`src/rtl/axi_pkg.sv`:
```
// Shared AXI encodings and the command-master state type.
package axi_pkg;

  localparam logic [1:0] AXI_BURST_INCR  = 2'b01;
  localparam logic [1:0] AXI_RESP_OKAY   = 2'b00;
  localparam logic [1:0] AXI_RESP_SLVERR = 2'b10;

  typedef enum logic [2:0] {
    IDLE,
    WR_REQ,
    WR_RESP,
    RD_ADDR,
    RD_DATA,
    RSP
  } m_state_t;

  // AxSIZE encoding for a beat of 'bytes' bytes (bytes must be a power of two).
  function automatic logic [2:0] axi_size_enc(input int unsigned bytes);
    logic [2:0] enc;
    enc = '0;
    for (int unsigned i = 0; i < 8; i++) begin
      if ((32'd1 << i) == bytes) enc = 3'(i);
    end
    return enc;
  endfunction

endpackage

```
`src/rtl/m_axi_cmd.sv`:
```
// Single-beat AXI3 master: turns a command stream into AW/W/B or AR/R
// transactions with exactly one transaction outstanding.
module m_axi_cmd
  import axi_pkg::*;
#(
  parameter int unsigned DATA_WIDTH = 32,
  parameter int unsigned ADDR_WIDTH = 32,
  parameter logic [3:0]  AXI_ID     = 4'h0
) (
  input  logic                      clk,
  input  logic                      areset,
  // command stream
  input  logic                      cmd_valid_i,
  output logic                      cmd_ready_o,
  input  logic                      cmd_write_i,
  input  logic [ADDR_WIDTH-1:0]     cmd_addr_i,
  input  logic [DATA_WIDTH-1:0]     cmd_wdata_i,
  input  logic [DATA_WIDTH/8-1:0]   cmd_wstrb_i,
  // response stream
  output logic                      rsp_valid_o,
  input  logic                      rsp_ready_i,
  output logic                      rsp_write_o,
  output logic [DATA_WIDTH-1:0]     rsp_rdata_o,
  output logic [1:0]                rsp_resp_o,
  output logic [15:0]               wr_count_o,
  output logic [15:0]               rd_count_o,
  // write address channel
  output logic [3:0]                awid_o,
  output logic [ADDR_WIDTH-1:0]     awaddr_o,
  output logic [3:0]                awlen_o,
  output logic [2:0]                awsize_o,
  output logic [1:0]                awburst_o,
  output logic                      awvalid_o,
  input  logic                      awready_i,
  // write data channel
  output logic [3:0]                wid_o,
  output logic [DATA_WIDTH-1:0]     wdata_o,
  output logic [DATA_WIDTH/8-1:0]   wstrb_o,
  output logic                      wlast_o,
  output logic                      wvalid_o,
  input  logic                      wready_i,
  // write response channel
  input  logic [3:0]                bid_i,
  input  logic [1:0]                bresp_i,
  input  logic                      bvalid_i,
  output logic                      bready_o,
  // read address channel
  output logic [3:0]                arid_o,
  output logic [ADDR_WIDTH-1:0]     araddr_o,
  output logic                      arvalid_o,
  input  logic                      arready_i,
  // read data channel
  input  logic [3:0]                rid_i,
  input  logic [DATA_WIDTH-1:0]     rdata_i,
  input  logic                      rlast_i,
  input  logic                      rvalid_i,
  output logic                      rready_o
);

  localparam int unsigned STRB_WIDTH = DATA_WIDTH / 8;

  m_state_t state_q, state_d;

  logic                    write_q;
  logic [ADDR_WIDTH-1:0]   addr_q;
  logic [DATA_WIDTH-1:0]   wdata_q;
  logic [STRB_WIDTH-1:0]   wstrb_q;
  logic                    aw_done_q;
  logic                    w_done_q;
  logic [DATA_WIDTH-1:0]   rsp_rdata_q;
  logic [1:0]              rsp_resp_q;
  logic [15:0]             wr_cnt_q;
  logic [15:0]             rd_cnt_q;

  logic cmd_hs, aw_hs, w_hs, b_hs, ar_hs, r_hs, rsp_hs;

  // Handshakes are derived from state and done flags directly rather than
  // from the valid outputs, so the next-state logic has no combinational
  // dependence on its own outputs.
  assign cmd_hs = cmd_valid_i && (state_q == IDLE) && areset;
  assign aw_hs  = (state_q == WR_REQ)  && !aw_done_q && awready_i;
  assign w_hs   = (state_q == WR_REQ)  && !w_done_q  && wready_i;
  assign b_hs   = (state_q == WR_RESP) && bvalid_i;
  assign ar_hs  = (state_q == RD_ADDR) && arready_i;
  assign r_hs   = (state_q == RD_DATA) && rvalid_i;
  assign rsp_hs = (state_q == RSP)     && rsp_ready_i;

  always_ff @(posedge clk or negedge areset) begin
    if (!areset) state_q <= IDLE;
    else         state_q <= state_d;
  end

  always_comb begin
    state_d     = state_q;
    cmd_ready_o = 1'b0;
    awvalid_o   = 1'b0;
    wvalid_o    = 1'b0;
    wlast_o     = 1'b0;
    bready_o    = 1'b0;
    arvalid_o   = 1'b0;
    rready_o    = 1'b0;
    rsp_valid_o = 1'b0;
    unique case (state_q)
      IDLE: begin
        cmd_ready_o = areset;
        if (cmd_hs) state_d = cmd_write_i ? WR_REQ : RD_ADDR;
      end
      WR_REQ: begin
        awvalid_o = !aw_done_q;
        wvalid_o  = !w_done_q;
        wlast_o   = !w_done_q;
        if ((aw_done_q || aw_hs) && (w_done_q || w_hs)) state_d = WR_RESP;
      end
      WR_RESP: begin
        bready_o = 1'b1;
        if (b_hs) state_d = RSP;
      end
      RD_ADDR: begin
        arvalid_o = 1'b1;
        if (ar_hs) state_d = RD_DATA;
      end
      RD_DATA: begin
        rready_o = 1'b1;
        if (r_hs) state_d = RSP;
      end
      RSP: begin
        rsp_valid_o = 1'b1;
        if (rsp_hs) state_d = IDLE;
      end
      default: state_d = IDLE;
    endcase
  end

  always_ff @(posedge clk or negedge areset) begin
    if (!areset) begin
      write_q     <= 1'b0;
      addr_q      <= '0;
      wdata_q     <= '0;
      wstrb_q     <= '0;
      aw_done_q   <= 1'b0;
      w_done_q    <= 1'b0;
      rsp_rdata_q <= '0;
      rsp_resp_q  <= AXI_RESP_OKAY;
      wr_cnt_q    <= '0;
      rd_cnt_q    <= '0;
    end else begin
      if (cmd_hs) begin
        write_q   <= cmd_write_i;
        addr_q    <= cmd_addr_i;
        wdata_q   <= cmd_wdata_i;
        wstrb_q   <= cmd_wstrb_i;
        aw_done_q <= 1'b0;
        w_done_q  <= 1'b0;
      end
      if (aw_hs) aw_done_q <= 1'b1;
      if (w_hs)  w_done_q  <= 1'b1;
      if (b_hs) begin
        rsp_rdata_q <= '0;
        rsp_resp_q  <= (bid_i != AXI_ID) ? AXI_RESP_SLVERR : bresp_i;
      end
      if (r_hs) begin
        rsp_rdata_q <= rdata_i;
        rsp_resp_q  <= ((rid_i != AXI_ID) || !rlast_i) ? AXI_RESP_SLVERR : AXI_RESP_OKAY;
      end
      if (rsp_hs) begin
        if (write_q) wr_cnt_q <= wr_cnt_q + 16'd1;
        else         rd_cnt_q <= rd_cnt_q + 16'd1;
      end
    end
  end

  assign awid_o      = AXI_ID;
  assign wid_o       = AXI_ID;
  assign arid_o      = AXI_ID;
  assign awlen_o     = 4'h0;
  assign awsize_o    = axi_size_enc(STRB_WIDTH);
  assign awburst_o   = AXI_BURST_INCR;
  assign awaddr_o    = addr_q;
  assign araddr_o    = addr_q;
  assign wdata_o     = wdata_q;
  assign wstrb_o     = wstrb_q;
  assign rsp_write_o = write_q;
  assign rsp_rdata_o = rsp_rdata_q;
  assign rsp_resp_o  = rsp_resp_q;
  assign wr_count_o  = wr_cnt_q;
  assign rd_count_o  = rd_cnt_q;

endmodule
```
`config.mk`:
```
export PLATFORM = ihp-sg13g2
export DESIGN_NAME = m_axi_cmd
export DESIGN_NICKNAME = d
export VERILOG_FILES = /design/src/rtl/axi_pkg.sv /design/src/rtl/m_axi_cmd.sv
export SDC_FILE = /design/constraint.sdc
export NUM_CORES = 1
export LEC_CHECK = 0
export BUFFER_PORTS_ARGS = -buffer_cell sg13g2_buf_2
export CAP_MARGIN = 30
export CORE_MARGIN = 24
export CORE_UTILIZATION = 48
export DETAILED_ROUTE_END_ITERATION = 8
export GPL_TIMING_DRIVEN = 0
export PLACE_DENSITY_LB_ADDON = 0.05
export SLEW_MARGIN = 20
export SYNTH_ARGS = -nofsm -noshare
export SYNTH_HDL_FRONTEND = slang
export SYNTH_SLANG_ARGS = --single-unit
```
`constraint.sdc`:
```
create_clock -name clk -period 1.55 [get_ports clk]
set_clock_uncertainty 0.2 [all_clocks]
set_input_delay 0.2325 -clock clk [delete_from_list [all_inputs] [get_ports clk]]
set_output_delay 0.2325 -clock clk [all_outputs]
set_load 0.02 [all_outputs]
```
# After elaboration in Yosys (flattened, before gate mapping)
# Index checks and enable logic that the tools add are counted.
# word_totals
reg_bits,140
latch_bits,0
mem_bits_rw,0
rom_bits,0
in_bits,121
output_inout_bits,196
word_cells,75
memories,0
# op_classes
n_addsub,2
mul,0
div_mod_pow,0
n_lt_le_gt_ge,0
n_eq_ne,11
shifts,0
mux,24
n_bitwise,1
n_reduce_logical,26
# ops
cell,n
$mux 32,2
$add 16x1->16 const B,2
$mux 3,6
$pmux 3 s6,1
$logic_and 1x1->1,11
$mux 1,10
$mux 2,5
$ne 2x2->1 const B,5
$reduce_bool 4->1,2
$eq 3x2->1 const B,2
$eq 3x3->1 const B,2
$reduce_and 6->1,1
$reduce_bool 2->1,3
$reduce_and 2->1,2
$eq 3x1->1 const B,1
$logic_not 1->1,3
$logic_not 3->1,1
$logic_or 1x1->1,3
$ne 2x1->1 const B,1
$not 1->1,1

# Logic depth before layout (Yosys ltp)
# Gate-level depths: netlist of the first run.
# logic_depth
word_depth,7
ltp_mapped,8
mapped_depth_nobuf,4

# Worst setup path before layout of the first run
# OpenSTA, ideal clock, no wires.
# synth_path
path_kind,register -> register
startpoint,register state_q[1]
endpoint,register wr_cnt_q[6] (netlist: wr_count_o[6])
setup_ns,0.125
arrival_time_ns,0.979
required_time_ns,1.225
setup_slack_ns,0.246
stages_incl_launch_ff,8
path_buffers,3
period_less_slack_ns,1.304
cell_sequence,dfrbpq_1 buf_16 nand2b_2 buf_8 nor4_2 buf_8 nand3_1 xnor2_1
# synth_via
elab_chain_len,3
# synth_rtl
item,line,source
"start, declared",m_axi_cmd.sv:62,"m_state_t state_q, state_d;"
"start signal, assigned",m_axi_cmd.sv:90,else state_q <= state_d;
$eq 3x3->1,m_axi_cmd.sv:86,assign rsp_hs = (state_q == RSP) && rsp_ready_i;
$logic_and 1x1->1,m_axi_cmd.sv:86,
$reduce_and 2->1 (no source line),-,
"end signal, assigned",m_axi_cmd.sv:166,if (write_q) wr_cnt_q <= wr_cnt_q + 16'd1;
"end, declared",m_axi_cmd.sv:72,logic [15:0] wr_cnt_q;
# No other way between the ends.
# A chain may end at the register's enable or synchronous reset.

# Worst setup path after layout of the first run
# layout_path
startpoint,register state_q[1]
endpoint,register rsp_resp_q[1] (netlist: rsp_resp_o[1])
# layout_via
elab_chain_len,3
elab_cells_between_ends,6
cone_classes,2 x eq/ne; 1 x mux; 3 x reduce/logical
# layout_rtl
item,line,source
$eq 3x3->1 / $eq 3x2->1 (equally long branches),"m_axi_cmd.sv:85, m_axi_cmd.sv:83",
"$logic_and 1x1->1, on equally long branches","m_axi_cmd.sv:85, m_axi_cmd.sv:83",
$mux 2 / $reduce_bool 2->1 (equally long branches),-,
"end signal, assigned",m_axi_cmd.sv:159,rsp_resp_q <= (bid_i != AXI_ID) ? AXI_RESP_SLVERR : bresp_i;
"end signal, assigned",m_axi_cmd.sv:163,rsp_resp_q <= ((rid_i != AXI_ID) || !rlast_i) ? AXI_RESP_SLVERR : AXI_RESP_OKAY;
"end, declared",m_axi_cmd.sv:71,logic [1:0] rsp_resp_q;
# Parallel ways exist; a longest one is shown, timed or not.

==> metrics.txt, run 1 <==
# TYPE chip_impl_metric gauge
chip_impl_metric{name="worst-endpoint-arrival",unit="ns"} 1.56
chip_impl_metric{name="num_tap_cells",unit=""} 0
chip_impl_metric{name="post_synth_num_cell_types",unit=""} 34
chip_impl_metric{name="synth_simple_gate_area_frac",unit=""} 0.122
chip_impl_info{name="timing.critical_path.from",value="state_q[1]"} 1
chip_impl_metric{name="wl_metal3",unit="um"} 14000
chip_impl_metric{name="synthToLayoutAreaGrowth",unit="%"} 60.5
chip_impl_metric{name="hold_viol",unit=""} 0
chip_impl_metric{name="timing.final.crit_period",unit="ns"} 1.51
chip_impl_metric{name="timing.critical_path.slowest_cell_delay",unit="ns"} 0.38
chip_impl_metric{name="wire_length_of_the_first_global_routing_pass",unit="um"} 51600
chip_impl_metric{name="start_util",unit=""} 0.499
chip_impl_metric{name="number_of_antenna_violations_at_the_first_check_in_global_routing",unit=""} 0
chip_impl_metric{name="cts-htree-levels",unit=""} 5
chip_impl_metric{name="cap_viol_max_count",unit=""} 0
chip_impl_metric{name="dp.final_hpwl",unit="um"} 25500
chip_impl_metric{name="timing.critical_path.required",unit="ns"} 1.60
chip_impl_info{name="mostFrequentLayoutCells",value="buf_2 (315), dfrbpq_1 (137), dlygate4sd3_1 (115)"} 1
chip_impl_metric{name="maximum_clock_path_buffer_count",unit=""} 3
chip_impl_metric{name="number_of_pins_exceeding_their_max_slew_limit_in_the_final_report",unit=""} 0
chip_impl_metric{name="num_io_pins",unit=""} 317
chip_impl_metric{name="p_total",unit="mW"} 17.1
chip_impl_metric{name="max_slew_margin",unit=""} 0.878
chip_impl_metric{name="r2r.worst_path.cells",unit=""} 6
chip_impl_metric{name="synth-seq-area-share",unit=""} 0.609
chip_impl_metric{name="dr.first_iter.drc_count",unit=""} 369
chip_impl_metric{name="cts-buffers-inserted",unit=""} 49
chip_impl_info{name="worst_path_cell_trace",value="buf_16, nor2b_1, and3_2, and4_1, dlygate4sd3_1, nor3_1"} 1
chip_impl_metric{name="route.layer.metal2.wl",unit="um"} 20900
chip_impl_info{name="violations",value="fanout limit"} 1
chip_impl_metric{name="totalWireLength",unit="um"} 36500
chip_impl_metric{name="nets",unit=""} 1187
chip_impl_metric{name="max_freq",unit="GHz"} 0.663
chip_impl_metric{name="grt.total_usage",unit=""} 0.118
chip_impl_metric{name="critical_path_buffers_and_inverters",unit=""} 2
chip_impl_metric{name="viasPerCell",unit=""} 5.58
chip_impl_metric{name="synthCells",unit=""} 535
chip_impl_metric{name="vias",unit=""} 5999
chip_impl_info{name="worst_r2r_startpoint",value="state_q[1]"} 1
chip_impl_metric{name="power.density",unit="nW/um^2"} 946
chip_impl_info{name="worst_hold_path_type",value="primary input to asynchronous set/reset pin"} 1
chip_impl_metric{name="placement_row_count",unit=""} 39
chip_impl_metric{name="drt_pass1_iterations",unit=""} 4
chip_impl_metric{name="post_synth_instance_area",unit="um^2"} 11300
chip_impl_info{name="outcome",value="finished, violations left"} 1
chip_impl_metric{name="antennaDiodeCount",unit=""} 0
chip_impl_metric{name="die_area",unit="um^2"} 40500
chip_impl_metric{name="postSynthRegisterBits",unit=""} 140
chip_impl_info{name="crit_slowest_cell",value="dlygate4sd3_1"} 1
chip_impl_metric{name="worst_setup_hold_path_clk_slew",unit="ns"} 0.03
chip_impl_info{name="cpLargestDelayFamily",value="simple AND/OR/NAND/NOR gates"} 1
chip_impl_info{name="regToRegEndpoint",value="rsp_resp_o[1]"} 1
chip_impl_metric{name="routed-wl-metal4",unit="um"} 1600
chip_impl_metric{name="power_leakage",unit="nW"} 483
chip_impl_metric{name="worst-slew-pin-transition",unit="ns"} 0.305
chip_impl_info{name="clock_tree_from_tritoncts",value="built"} 1
chip_impl_metric{name="final_min_period_over_clock_period",unit=""} 0.973
chip_impl_metric{name="timing.critical_path.fanout_max",unit=""} 7
chip_impl_metric{name="finalSetupTns",unit="ns"} 0
chip_impl_metric{name="synth_xor_xnor_area_share",unit=""} 0.0413
chip_impl_metric{name="die-width",unit="um"} 201
chip_impl_metric{name="yosys-mux-area-fraction",unit=""} 0.114
chip_impl_metric{name="clock_latency",unit="ns"} 0.37
chip_impl_metric{name="synth-compound-area-share",unit=""} 0.0355
chip_impl_metric{name="route.detailed.wl_per_inst",unit="um"} 33.9
chip_impl_metric{name="overflow",unit=""} 0
chip_impl_metric{name="synth.yosys.warnings",unit=""} 1
chip_impl_metric{name="finalWeightedCongestion",unit=""} 0.621
chip_impl_metric{name="setup-violations-final",unit=""} 0
chip_impl_info{name="worstSetupEndpoint",value="rsp_resp_o[1]"} 1
chip_impl_metric{name="max_fanout_violation_count",unit=""} 1
chip_impl_metric{name="via_count_of_the_first_global_routing_pass",unit=""} 6243
chip_impl_metric{name="post_synth.cell_area_avg",unit="um^2"} 21.0
chip_impl_metric{name="port-buffer-count",unit=""} 295
chip_impl_info{name="most_frequent_standard_cell_in_the_layout_excluding_fill_and_tap_cells",value="buf_2"} 1
chip_impl_info{name="synth_comb_area_leader",value="simple AND/OR/NAND/NOR gates"} 1
chip_impl_info{name="timing.critical_path.from_type",value="register"} 1
chip_impl_metric{name="drt_drc_violations_left",unit=""} 0
chip_impl_info{name="timing_worst_setup_path_type",value="register to register"} 1
chip_impl_metric{name="total_clock_sinks",unit=""} 140
chip_impl_metric{name="nFillCells",unit=""} 792
chip_impl_metric{name="critical_path_cell_count",unit=""} 6
chip_impl_metric{name="ant_nets",unit=""} 0
chip_impl_info{name="clockRootBuffer",value="buf_8"} 1
chip_impl_metric{name="post_route_cells_drive_above_1_share",unit=""} 0.378
chip_impl_metric{name="die_height",unit="um"} 201
chip_impl_metric{name="floorplan.core_area",unit="um^2"} 22600
chip_impl_info{name="worstSetupEndpointType",value="register"} 1
chip_impl_metric{name="pin_count_of_the_biggest_net_entering_global_routing",unit=""} 17
chip_impl_metric{name="peakVddDrop",unit="V"} 0.00952
chip_impl_metric{name="reg2reg_setup_slack",unit="ns"} 0.04
==> registers in the layout (all words and copies together) (netlist names) <==
name	flops
rsp_rdata_o	32
rsp_write_o	1
rsp_resp_o	2
wdata_o	32
aw_done_q	1
araddr_o	32
w_done_q	1
wr_count_o	16
rd_count_o	16
wstrb_o	4
state_q	3
==> timing repair <==
action                     4_1_cts  5_1_grt
setup buffers                    3        6
hold endpoints to repair       112        0
pin swaps                        3        3
gates resized for setup         19       21
setup endpoints to repair       95       52
hold buffers                   115        0
==> per-layer routing <==
layer | track usage | vias up | part of all wire
Metal4 | 0.00920 | 0 | 0.044
Metal5 | 0 | - | 0
Metal2 | 0.323 | 2895 | 0.57
Metal3 | 0.160 | 189 | 0.38
Metal1 | - | 2915 | -
==> cell usage after synthesis <==
master    count  area (um^2)
buf_8         6          142
o21ai_1      34          308
inv_1         8         43.5
a221oi_1      1         14.5
and4_1        5         72.6
a21o_1        1         12.7
nor4_1        2         21.8
nor2_2        1         10.9
xnor2_1      23          334
nor3_1       10         90.7
a21oi_1       7         63.5
nand2_2       1         10.9
nor4_2        4         87.1
and3_1        6         76.2
or4_1         1         14.5
tiehi         1         7.26
nand2b_1      1         9.07
nand2b_2      1         14.5
nand4_1       6         65.3
nor2b_1       4         36.3
buf_1        57          414
nand3_1      17          154
or2_2         1         10.9
dfrbpq_1    140         6860
mux2_1       71         1290
nor2_1       13         94.3
buf_16        1         45.4
or2_1         1         9.07
nand2_1      75          544
buf_4         5         72.6
xor2_1        9          131
and2_1        5         45.4
tielo         1         7.26
buf_2        16          145
==> cell families after synthesis <==
family                 Yosys count
other                            2
AND/OR/NAND/NOR                154
buffers and inverters           93
AO/OA/AOI/OAI                   43
flip-flops                     140
XOR/XNOR                        32
multiplexers                    71
==> where the power goes <==
part           internal [mW]  switching (mW)
registers               6.87           0.623
logic                   2.39            2.78
clock network           3.08            1.34
==> how the worst min path moves through the flow <==
| stage | endpoint | slack [ns] | depth (start not counted) |
|---|---|---|---|
| finish | wr_count_o[0] | 0.07 | 2 |
| floorplan | w_done_q | 0.09 | 2 |
| detailed placement | rd_count_o[15] | 0.07 | 1 |
| CTS | rsp_rdata_o[2] | 0.05 | 2 |
| global placement | rd_count_o[15] | 0.07 | 1 |
| global route | wstrb_o[0] | 0.07 | 2 |
==> area by class of cell <==
class	instances	area, um^2	area share
flip-flops and latches	140	6860	0.380
multi-input cells	300	3590	0.199
clock inverters	12	65.3	0.00362
plain buffers	83	820	0.0454
inverters	8	43.5	0.00241
tie cells	21	152	0.00844
repair buffers	463	5030	0.278
clock buffers	49	1500	0.0833
==> worst reg2reg max path, stage delays in order (launching register included) <==
cell and delay (ns):
dfrbpq_2 0.20, buf_16 0.08, nor2b_1 0.14, and3_2 0.19, and4_1 0.16, dlygate4sd3_1 0.38, nor3_1 0.04
==> per-stage QoR <==
step,hold slack (ns),util,cells,setup slack [ns],area (um^2)
after floorplan,0.0885,-,554,0.246,11400
after global placement,0.0655,0.623,849,-1.26,14100
after detailed placement,0.0690,0.638,894,-0.801,14400
after CTS,0.0504,0.795,1072,0.000650,17900
after global routing,0.0734,0.800,1076,-0.0114,18100
final,0.0680,0.800,1076,0.0413,18100
(Power assumes the default switching activity.)
==> inputs of run 2 (changes only) <==
- CORE_ASPECT_RATIO: unset -> 0.9
==> run 2 against run 1 <==
Cell area hardly changed. First-iteration DRC count is 15% lower. Die area barely moved. Sequential power barely moved. Combinational power increased by 0.8%. Final cell count up 0.65%. Non-clock buffer count rose by 7. The flow still finishes with violations (fanout limit). Critical endpoint is now wvalid_o. Largest cell class unchanged.
==> metrics.txt, run 2 (same netlist as run 1, synthesis figures left out) <==
# TYPE chip_impl_metric gauge
chip_impl_info{name="outcome",value="finished, violations left"} 1
chip_impl_info{name="violations",value="fanout limit"} 1
chip_impl_metric{name="wire_length_of_the_first_global_routing_pass",unit="um"} 50100
chip_impl_metric{name="timing.critical_path.required",unit="ns"} 1.12
chip_impl_metric{name="die_height",unit="um"} 193
chip_impl_metric{name="floorplan.core_area",unit="um^2"} 22600
chip_impl_metric{name="max_freq",unit="GHz"} 0.654
chip_impl_metric{name="placement_row_count",unit=""} 37
chip_impl_metric{name="total_clock_sinks",unit=""} 140
chip_impl_metric{name="hold_viol",unit=""} 0
chip_impl_metric{name="drt_pass1_iterations",unit=""} 4
chip_impl_metric{name="worst_setup_hold_path_clk_slew",unit="ns"} 0.02
chip_impl_metric{name="combPwrFrac",unit=""} 0.305
chip_impl_metric{name="synthToLayoutAreaGrowth",unit="%"} 60.6
chip_impl_metric{name="overflow",unit=""} 0
chip_impl_metric{name="timing.final.crit_period",unit="ns"} 1.53
chip_impl_metric{name="maximum_clock_path_buffer_count",unit=""} 3
chip_impl_metric{name="max_slew_margin",unit=""} 0.880
chip_impl_metric{name="finalSetupTns",unit="ns"} 0
chip_impl_metric{name="start_util",unit=""} 0.499
chip_impl_metric{name="die-width",unit="um"} 209
chip_impl_metric{name="dr.first_iter.drc_count",unit=""} 313
chip_impl_info{name="timing_worst_setup_path_type",value="register to primary output"} 1
chip_impl_metric{name="postLayoutSetupSlackWorst",unit="ns"} 0.0201
chip_impl_metric{name="final_min_period_over_clock_period",unit=""} 0.987
chip_impl_metric{name="multiInputGateArea",unit="um^2"} 3550
chip_impl_metric{name="peakVddDrop",unit="V"} 0.0198
chip_impl_metric{name="worst_slack_placed",unit="ns"} -0.654
chip_impl_metric{name="finalWeightedCongestion",unit=""} 0.611
chip_impl_metric{name="cap_viol_max_count",unit=""} 0
chip_impl_info{name="clockRootBuffer",value="buf_8"} 1
chip_impl_metric{name="internal_power",unit="mW"} 12.4
chip_impl_metric{name="nets",unit=""} 1194
chip_impl_metric{name="worst-endpoint-arrival",unit="ns"} 1.10
chip_impl_metric{name="post_route_cells_drive_above_1_share",unit=""} 0.369
chip_impl_metric{name="clock_latency",unit="ns"} 0.37
chip_impl_metric{name="ff_latch_area",unit="um^2"} 6860
chip_impl_metric{name="cts-htree-levels",unit=""} 5
chip_impl_metric{name="final_cell_count_no_fill",unit=""} 1083
chip_impl_info{name="setup_repair_after_global_routing_missed_its_margin",value="true"} 1
chip_impl_metric{name="setup-violations-final",unit=""} 0
chip_impl_metric{name="seqPwrFrac",unit=""} 0.437
chip_impl_info{name="worst_hold_path_type",value="primary input to register"} 1
chip_impl_metric{name="worst-slew-pin-transition",unit="ns"} 0.301
chip_impl_info{name="most_frequent_standard_cell_in_the_layout_excluding_fill_and_tap_cells",value="buf_2"} 1
chip_impl_metric{name="num_io_pins",unit=""} 317
chip_impl_metric{name="drt_drc_violations_left",unit=""} 0
chip_impl_metric{name="max_fanout_violation_count",unit=""} 1
chip_impl_metric{name="cts-buffers-inserted",unit=""} 49
chip_impl_info{name="worstSetupEndpointType",value="primary output"} 1
chip_impl_metric{name="nFillCells",unit=""} 787
chip_impl_metric{name="number_of_antenna_violations_at_the_first_check_in_global_routing",unit=""} 0
chip_impl_metric{name="p_sw",unit="mW"} 4.65
chip_impl_metric{name="route.detailed.wl_per_inst",unit="um"} 32.2
chip_impl_metric{name="ant_nets",unit=""} 0
chip_impl_metric{name="power.share.clock",unit=""} 0.258
chip_impl_metric{name="totalWireLength",unit="um"} 34900
chip_impl_metric{name="port-buffer-count",unit=""} 295
chip_impl_metric{name="viasPerCell",unit=""} 5.39
chip_impl_info{name="clock_tree_from_tritoncts",value="built"} 1
chip_impl_metric{name="via_count_of_the_first_global_routing_pass",unit=""} 6153
chip_impl_metric{name="dp.cells",unit=""} 895
chip_impl_metric{name="antennaDiodeCount",unit=""} 0
chip_impl_metric{name="pin_count_of_the_biggest_net_entering_global_routing",unit=""} 17
chip_impl_metric{name="power_leakage",unit="nW"} 483
chip_impl_metric{name="netSwitchingFraction",unit=""} 0.273
chip_impl_metric{name="timing.critical_path.fanout_max",unit=""} 7
chip_impl_metric{name="grt.total_usage",unit=""} 0.112
chip_impl_metric{name="vias",unit=""} 5839
chip_impl_info{name="timing.critical_path.from_type",value="register"} 1
chip_impl_metric{name="power.density",unit="nW/um^2"} 944
chip_impl_metric{name="dp.final_hpwl",unit="um"} 25400
chip_impl_metric{name="number_of_pins_exceeding_their_max_slew_limit_in_the_final_report",unit=""} 0
chip_impl_metric{name="die_area",unit="um^2"} 40500
chip_impl_metric{name="num_tap_cells",unit=""} 0
chip_impl_info{name="mostFrequentLayoutCells",value="buf_2 (316), dfrbpq_1 (138), dlygate4sd3_1 (113)"} 1
run 2: cell count changes in the layout (fill, tap and decap cells not counted), sizes merged:
cell         delta
dlygate4sd3     -2
buf             +9
run 2: stage by stage:
stage	util	hold WS (ns)	power (mW)	instance area [um^2]
finish	0.801	0.0183	17.1	18100
floorplan	-	0.0885	9.96	11400
global placement	0.624	0.0656	12.0	14100
detailed placement	0.639	0.0683	12.2	14400
global route	0.801	0.0323	17.7	18100
CTS	0.793	0.0108	16.9	17900
run 2: layout make-up:
type	count	area share
flip-flops and latches	140	0.380
repair buffers	469	0.281
multi-input cells	300	0.196
clock buffers	49	0.0832
plain buffers	84	0.0454
tie cells	21	0.00843
clock inverters	12	0.00361
inverters	8	0.00241
run 2: layer usage:
metal   routed length, um  part of all wire  GRT usage  up-vias
Metal1                  -                 -          -     2930
Metal4               1010             0.029    0.00696        0
Metal5                  0                 0          0        -
Metal3              13600              0.39      0.161      136
Metal2              20300              0.58      0.300     2773
run 2: worst paths after layout:
check	startpoint	endpoint	slack [ns]	depth (start not counted)
min in group asynchronous	areset	w_done_q	0.13	3
worst max register to register	state_q[0]	state_q[1]	0.05	8
max in group asynchronous	areset	araddr_o[4]	0.47	5
worst max-delay path	state_q[2]	wvalid_o	0.02	6
worst min register to register	rd_count_o[15]	rd_count_o[15]	0.07	1
worst min-delay path	bvalid_i	rsp_resp_o[1]	0.02	4
run 2: critical path: stages (launching register included):
cell and delay (ns):
dfrbpq_2 0.18, buf_8 0.08, nor2_2 0.12, nand2_2 0.09, nor2_2 0.10, buf_2 0.10
buf_8 0.07
run 2: repair_timing:
| action | in CTS | in global routing |
|---|---|---|
| pin swaps | 2 | 5 |
| gates resized for setup | 16 | 19 |
| setup buffers | 0 | 15 |
| hold buffers | 113 | 0 |
| endpoints found under the hold margin | 111 | 0 |
| endpoints found under the setup margin | 37 | 48 |
run 2: power by group through the flow:
| stage | clock network [mW] | logic [mW] | registers [mW] |
|---|---|---|---|
| after floorplan | 0 | 1.85 | 8.11 |
| after global placement | 0 | 4.59 | 7.42 |
| after detailed placement | 0 | 4.72 | 7.46 |
| after CTS | 4.42 | 5.03 | 7.44 |
| after global routing | 4.62 | 5.54 | 7.59 |
| final | 4.40 | 5.21 | 7.46 |
==> inputs of run 3 (changes only) <==
- ABC_AREA: unset -> 1
- BUFFER_PORTS_ARGS: -buffer_cell sg13g2_buf_2 -> -buffer_cell sg13g2_buf_1
- HOLD_SLACK_MARGIN: unset -> 0.1
==> run 3 against run 2 <==
The flow finishes with violations (fanout limit, setup timing). Area after synthesis is 3.6% lower. Maximum frequency fell by 10%. Core utilization shrank 0.37 points. Critical endpoint is now rd_count_o[12]. Total power decreased by 3.9%. Worst setup slack lost 0.18 ns. Cell area fell by 2.2%. Register-to-register slack lost 0.21 ns. Sequential power is essentially flat. Final cell count grew 4.2%.
==> metrics.txt, run 3 <==
# TYPE chip_impl_metric gauge
chip_impl_metric{name="totalWireLength",unit="um"} 34700
chip_impl_metric{name="hold_viol",unit=""} 0
chip_impl_info{name="clockRootBuffer",value="buf_8"} 1
chip_impl_metric{name="route.layer.metal2.wl",unit="um"} 19700
chip_impl_metric{name="finalWeightedCongestion",unit=""} 0.627
chip_impl_metric{name="clock_latency",unit="ns"} 0.37
chip_impl_metric{name="worst_setup_hold_path_clk_slew",unit="ns"} 0.03
chip_impl_info{name="synth_top_cells_by_count",value="dfrbpq_1 (140), buf_1 (69), mux2_1 (68), nand2_1 (62), inv_1 (60)"} 1
chip_impl_metric{name="fin_hold_ws",unit="ns"} 0.0905
chip_impl_metric{name="power_leakage",unit="nW"} 459
chip_impl_metric{name="overflow",unit=""} 0
chip_impl_metric{name="synthToLayoutAreaGrowth",unit="%"} 62.9
chip_impl_metric{name="placement_row_count",unit=""} 37
chip_impl_metric{name="number_of_antenna_violations_at_the_first_check_in_global_routing",unit=""} 0
chip_impl_metric{name="cap_viol_max_count",unit=""} 0
chip_impl_metric{name="p_total",unit="mW"} 16.4
chip_impl_metric{name="via_count_of_the_first_global_routing_pass",unit=""} 6238
chip_impl_metric{name="pin_count_of_the_biggest_net_entering_global_routing",unit=""} 17
chip_impl_metric{name="timing.critical_path.fanout_max",unit=""} 3
chip_impl_metric{name="cts-buffers-inserted",unit=""} 49
chip_impl_metric{name="max_freq",unit="GHz"} 0.585
chip_impl_metric{name="number_of_pins_exceeding_their_max_slew_limit_in_the_final_report",unit=""} 0
chip_impl_metric{name="route.detailed.wl_per_inst",unit="um"} 30.8
chip_impl_info{name="mostFrequentLayoutCells",value="buf_1 (424), dfrbpq_1 (133), dlygate4sd3_1 (127)"} 1
chip_impl_info{name="setup_repair_after_global_routing_missed_its_margin",value="true"} 1
chip_impl_metric{name="nFillCells",unit=""} 801
chip_impl_metric{name="post_route_cells_drive_above_1_share",unit=""} 0.103
chip_impl_metric{name="yosys-mux-area-fraction",unit=""} 0.114
chip_impl_metric{name="worst-slew-pin-transition",unit="ns"} 0.243
chip_impl_metric{name="wl_metal3",unit="um"} 13900
chip_impl_metric{name="wire_length_of_the_first_global_routing_pass",unit="um"} 50200
chip_impl_metric{name="antennaDiodeCount",unit=""} 0
chip_impl_info{name="synth_comb_area_leader",value="multiplexers"} 1
chip_impl_metric{name="drt_drc_violations_left",unit=""} 0
chip_impl_info{name="timing_worst_setup_path_type",value="register to register"} 1
chip_impl_info{name="outcome",value="finished, violations left"} 1
chip_impl_metric{name="synth.yosys.warnings",unit=""} 1
chip_impl_metric{name="timing.critical_path.required",unit="ns"} 1.59
chip_impl_info{name="post-synth-top-count-cell",value="dfrbpq_1"} 1
chip_impl_info{name="synth_top_area_cell",value="dfrbpq_1"} 1
chip_impl_info{name="dominantRegCellSynth",value="dfrbpq_1"} 1
chip_impl_metric{name="synth-compound-area-share",unit=""} 0.0411
chip_impl_metric{name="post_synth_num_cell_types",unit=""} 29
chip_impl_metric{name="post_synth_instance_area",unit="um^2"} 10900
chip_impl_metric{name="num_tap_cells",unit=""} 0
chip_impl_metric{name="die_area",unit="um^2"} 39400
chip_impl_metric{name="grt.total_usage",unit=""} 0.116
chip_impl_metric{name="die_height",unit="um"} 191
chip_impl_metric{name="synth_simple_gate_area_frac",unit=""} 0.0968
chip_impl_metric{name="final_min_period_over_clock_period",unit=""} 1.10
chip_impl_metric{name="viasPerCell",unit=""} 5.24
chip_impl_metric{name="yosysTopAreaCellShare",unit=""} 0.632
chip_impl_metric{name="ant_nets",unit=""} 0
chip_impl_metric{name="ff_latch_area",unit="um^2"} 6870
chip_impl_metric{name="maximum_clock_path_buffer_count",unit=""} 3
chip_impl_info{name="violations",value="fanout limit, setup timing"} 1
chip_impl_metric{name="floorplan.core_area",unit="um^2"} 22200
chip_impl_metric{name="max_fanout_violation_count",unit=""} 1
chip_impl_metric{name="die-width",unit="um"} 206
chip_impl_metric{name="multiInputGateArea",unit="um^2"} 3180
chip_impl_metric{name="total_clock_sinks",unit=""} 140
chip_impl_metric{name="power.density",unit="nW/um^2"} 928
chip_impl_info{name="worst_hold_path_type",value="register to register"} 1
chip_impl_metric{name="dr.first_iter.drc_count",unit=""} 373
chip_impl_metric{name="timing.final.crit_period",unit="ns"} 1.71
chip_impl_info{name="most_frequent_standard_cell_in_the_layout_excluding_fill_and_tap_cells",value="buf_1"} 1
chip_impl_metric{name="postLayoutSetupSlackWorst",unit="ns"} -0.158
chip_impl_metric{name="synth_xor_xnor_area_share",unit=""} 0.0348
chip_impl_metric{name="post_synth.cell_area_avg",unit="um^2"} 20.2
chip_impl_metric{name="postSynthRegisterBits",unit=""} 140
chip_impl_metric{name="routed-wl-metal4",unit="um"} 1220
chip_impl_metric{name="synth-seq-area-share",unit=""} 0.632
chip_impl_info{name="synth_top_cells_by_area",value="dfrbpq_1 (63%), mux2_1 (11%), buf_1 (4.6%)"} 1
chip_impl_metric{name="worst-endpoint-arrival",unit="ns"} 1.75
chip_impl_metric{name="synthCells",unit=""} 537
chip_impl_metric{name="cts-htree-levels",unit=""} 5
chip_impl_metric{name="start_util",unit=""} 0.490
chip_impl_metric{name="peakVddDrop",unit="V"} 0.0126
chip_impl_metric{name="max_slew_margin",unit=""} 0.903
chip_impl_metric{name="vias",unit=""} 5912
chip_impl_metric{name="drt_pass1_iterations",unit=""} 4
chip_impl_info{name="worstSetupEndpointType",value="register"} 1
chip_impl_metric{name="port-buffer-count",unit=""} 295
chip_impl_metric{name="nets",unit=""} 1239
chip_impl_info{name="clock_tree_from_tritoncts",value="built"} 1
chip_impl_info{name="timing.critical_path.from_type",value="register"} 1
chip_impl_metric{name="num_io_pins",unit=""} 317
chip_impl_metric{name="setup-violations-final",unit=""} 14
chip_impl_metric{name="dp.final_hpwl",unit="um"} 24300
## run 3: changes by cell type after synthesis, sizes merged, moves of 3 or more
cell   previous run  this run
nand3            17        12
and2              5         2
inv               8        61
nand4             6         2
xnor2            23        18
and3              6         0
buf              85        70
o21ai            34        40
nand2            76        64
nor3             10        13
nor2b             4         7
mux2             71        68
and4              5         0
## run 3: metal layers
metal,GRT usage,vias up,share of wire
Metal1,-,2965,-
Metal2,0.312,2772,0.57
Metal3,0.168,175,0.40
Metal4,0.000899,0,0.035
Metal5,0,-,0
## run 3: cell families after synthesis
kind of cell | after synthesis
other | 2
multiplexers | 68
XOR/XNOR | 26
flip-flops | 140
AO/OA/AOI/OAI | 48
buffers and inverters | 131
AND/OR/NAND/NOR | 122
## run 3: area by class of cell
type                    instances  share of cell area
multi-input cells             264               0.180
clock inverters                12             0.00370
clock buffers                  50              0.0855
inverters                      61              0.0197
repair buffers                514               0.286
tie cells                      21             0.00862
plain buffers                  67              0.0277
flip-flops and latches        140               0.389
## run 3: final timing paths
check | from | to | slack (ns) | cells past startpoint
hold reg to reg | rd_count_o[2] | rd_count_o[2] | 0.09 | 1
max in group asynchronous | areset | wdata_o[17] | 0.35 | 5
min in group asynchronous | areset | rsp_rdata_o[30] | 0.15 | 3
hold / removal | rd_count_o[2] | rd_count_o[2] | 0.09 | 1
setup reg to reg | state_q[1] | rd_count_o[12] | -0.16 | 12
setup / recovery | state_q[1] | rd_count_o[12] | -0.16 | 12
## run 3: critical path, stage by stage, from the launching register on
cell and delay [ns]:
dfrbpq_2 0.21, inv_8 0.03, nand3_1 0.11, buf_2 0.12
nor3_2 0.14, buf_8 0.12, nand2b_2 0.05, nor2b_2 0.08
nand2_2 0.07, nor3_2 0.10, nand3_1 0.18, nor2_2 0.09
xnor2_1 0.10
## run 3: stage by stage
step | util | TNS, ns | setup slack, ns | cells | instance area (um^2)
CTS | 0.788 | -3.28 | -0.114 | 1119 | 17500
detailed placement | 0.606 | -33.65 | -0.558 | 891 | 13400
global route | 0.798 | -3.79 | -0.223 | 1129 | 17700
global placement | 0.593 | -542.60 | -2.96 | 851 | 13100
floorplan | - | -0.238 | -0.0751 | 556 | 11000
finish | 0.798 | -0.866 | -0.158 | 1129 | 17700
## run 3: power breakdown
part	total, mW	switching (mW)	internal [mW]
Combinational	4.57	2.63	1.94
Sequential	7.43	0.593	6.84
Clock	4.40	1.31	3.09
Total	16.4	4.53	11.9
## run 3: timing repair
item,4_1_cts,5_1_grt
hold buffers,128,0
pin swaps,11,18
setup endpoints to repair,65,123
gates resized for setup,26,42
setup buffers,39,18
endpoints found under the hold margin,115,0
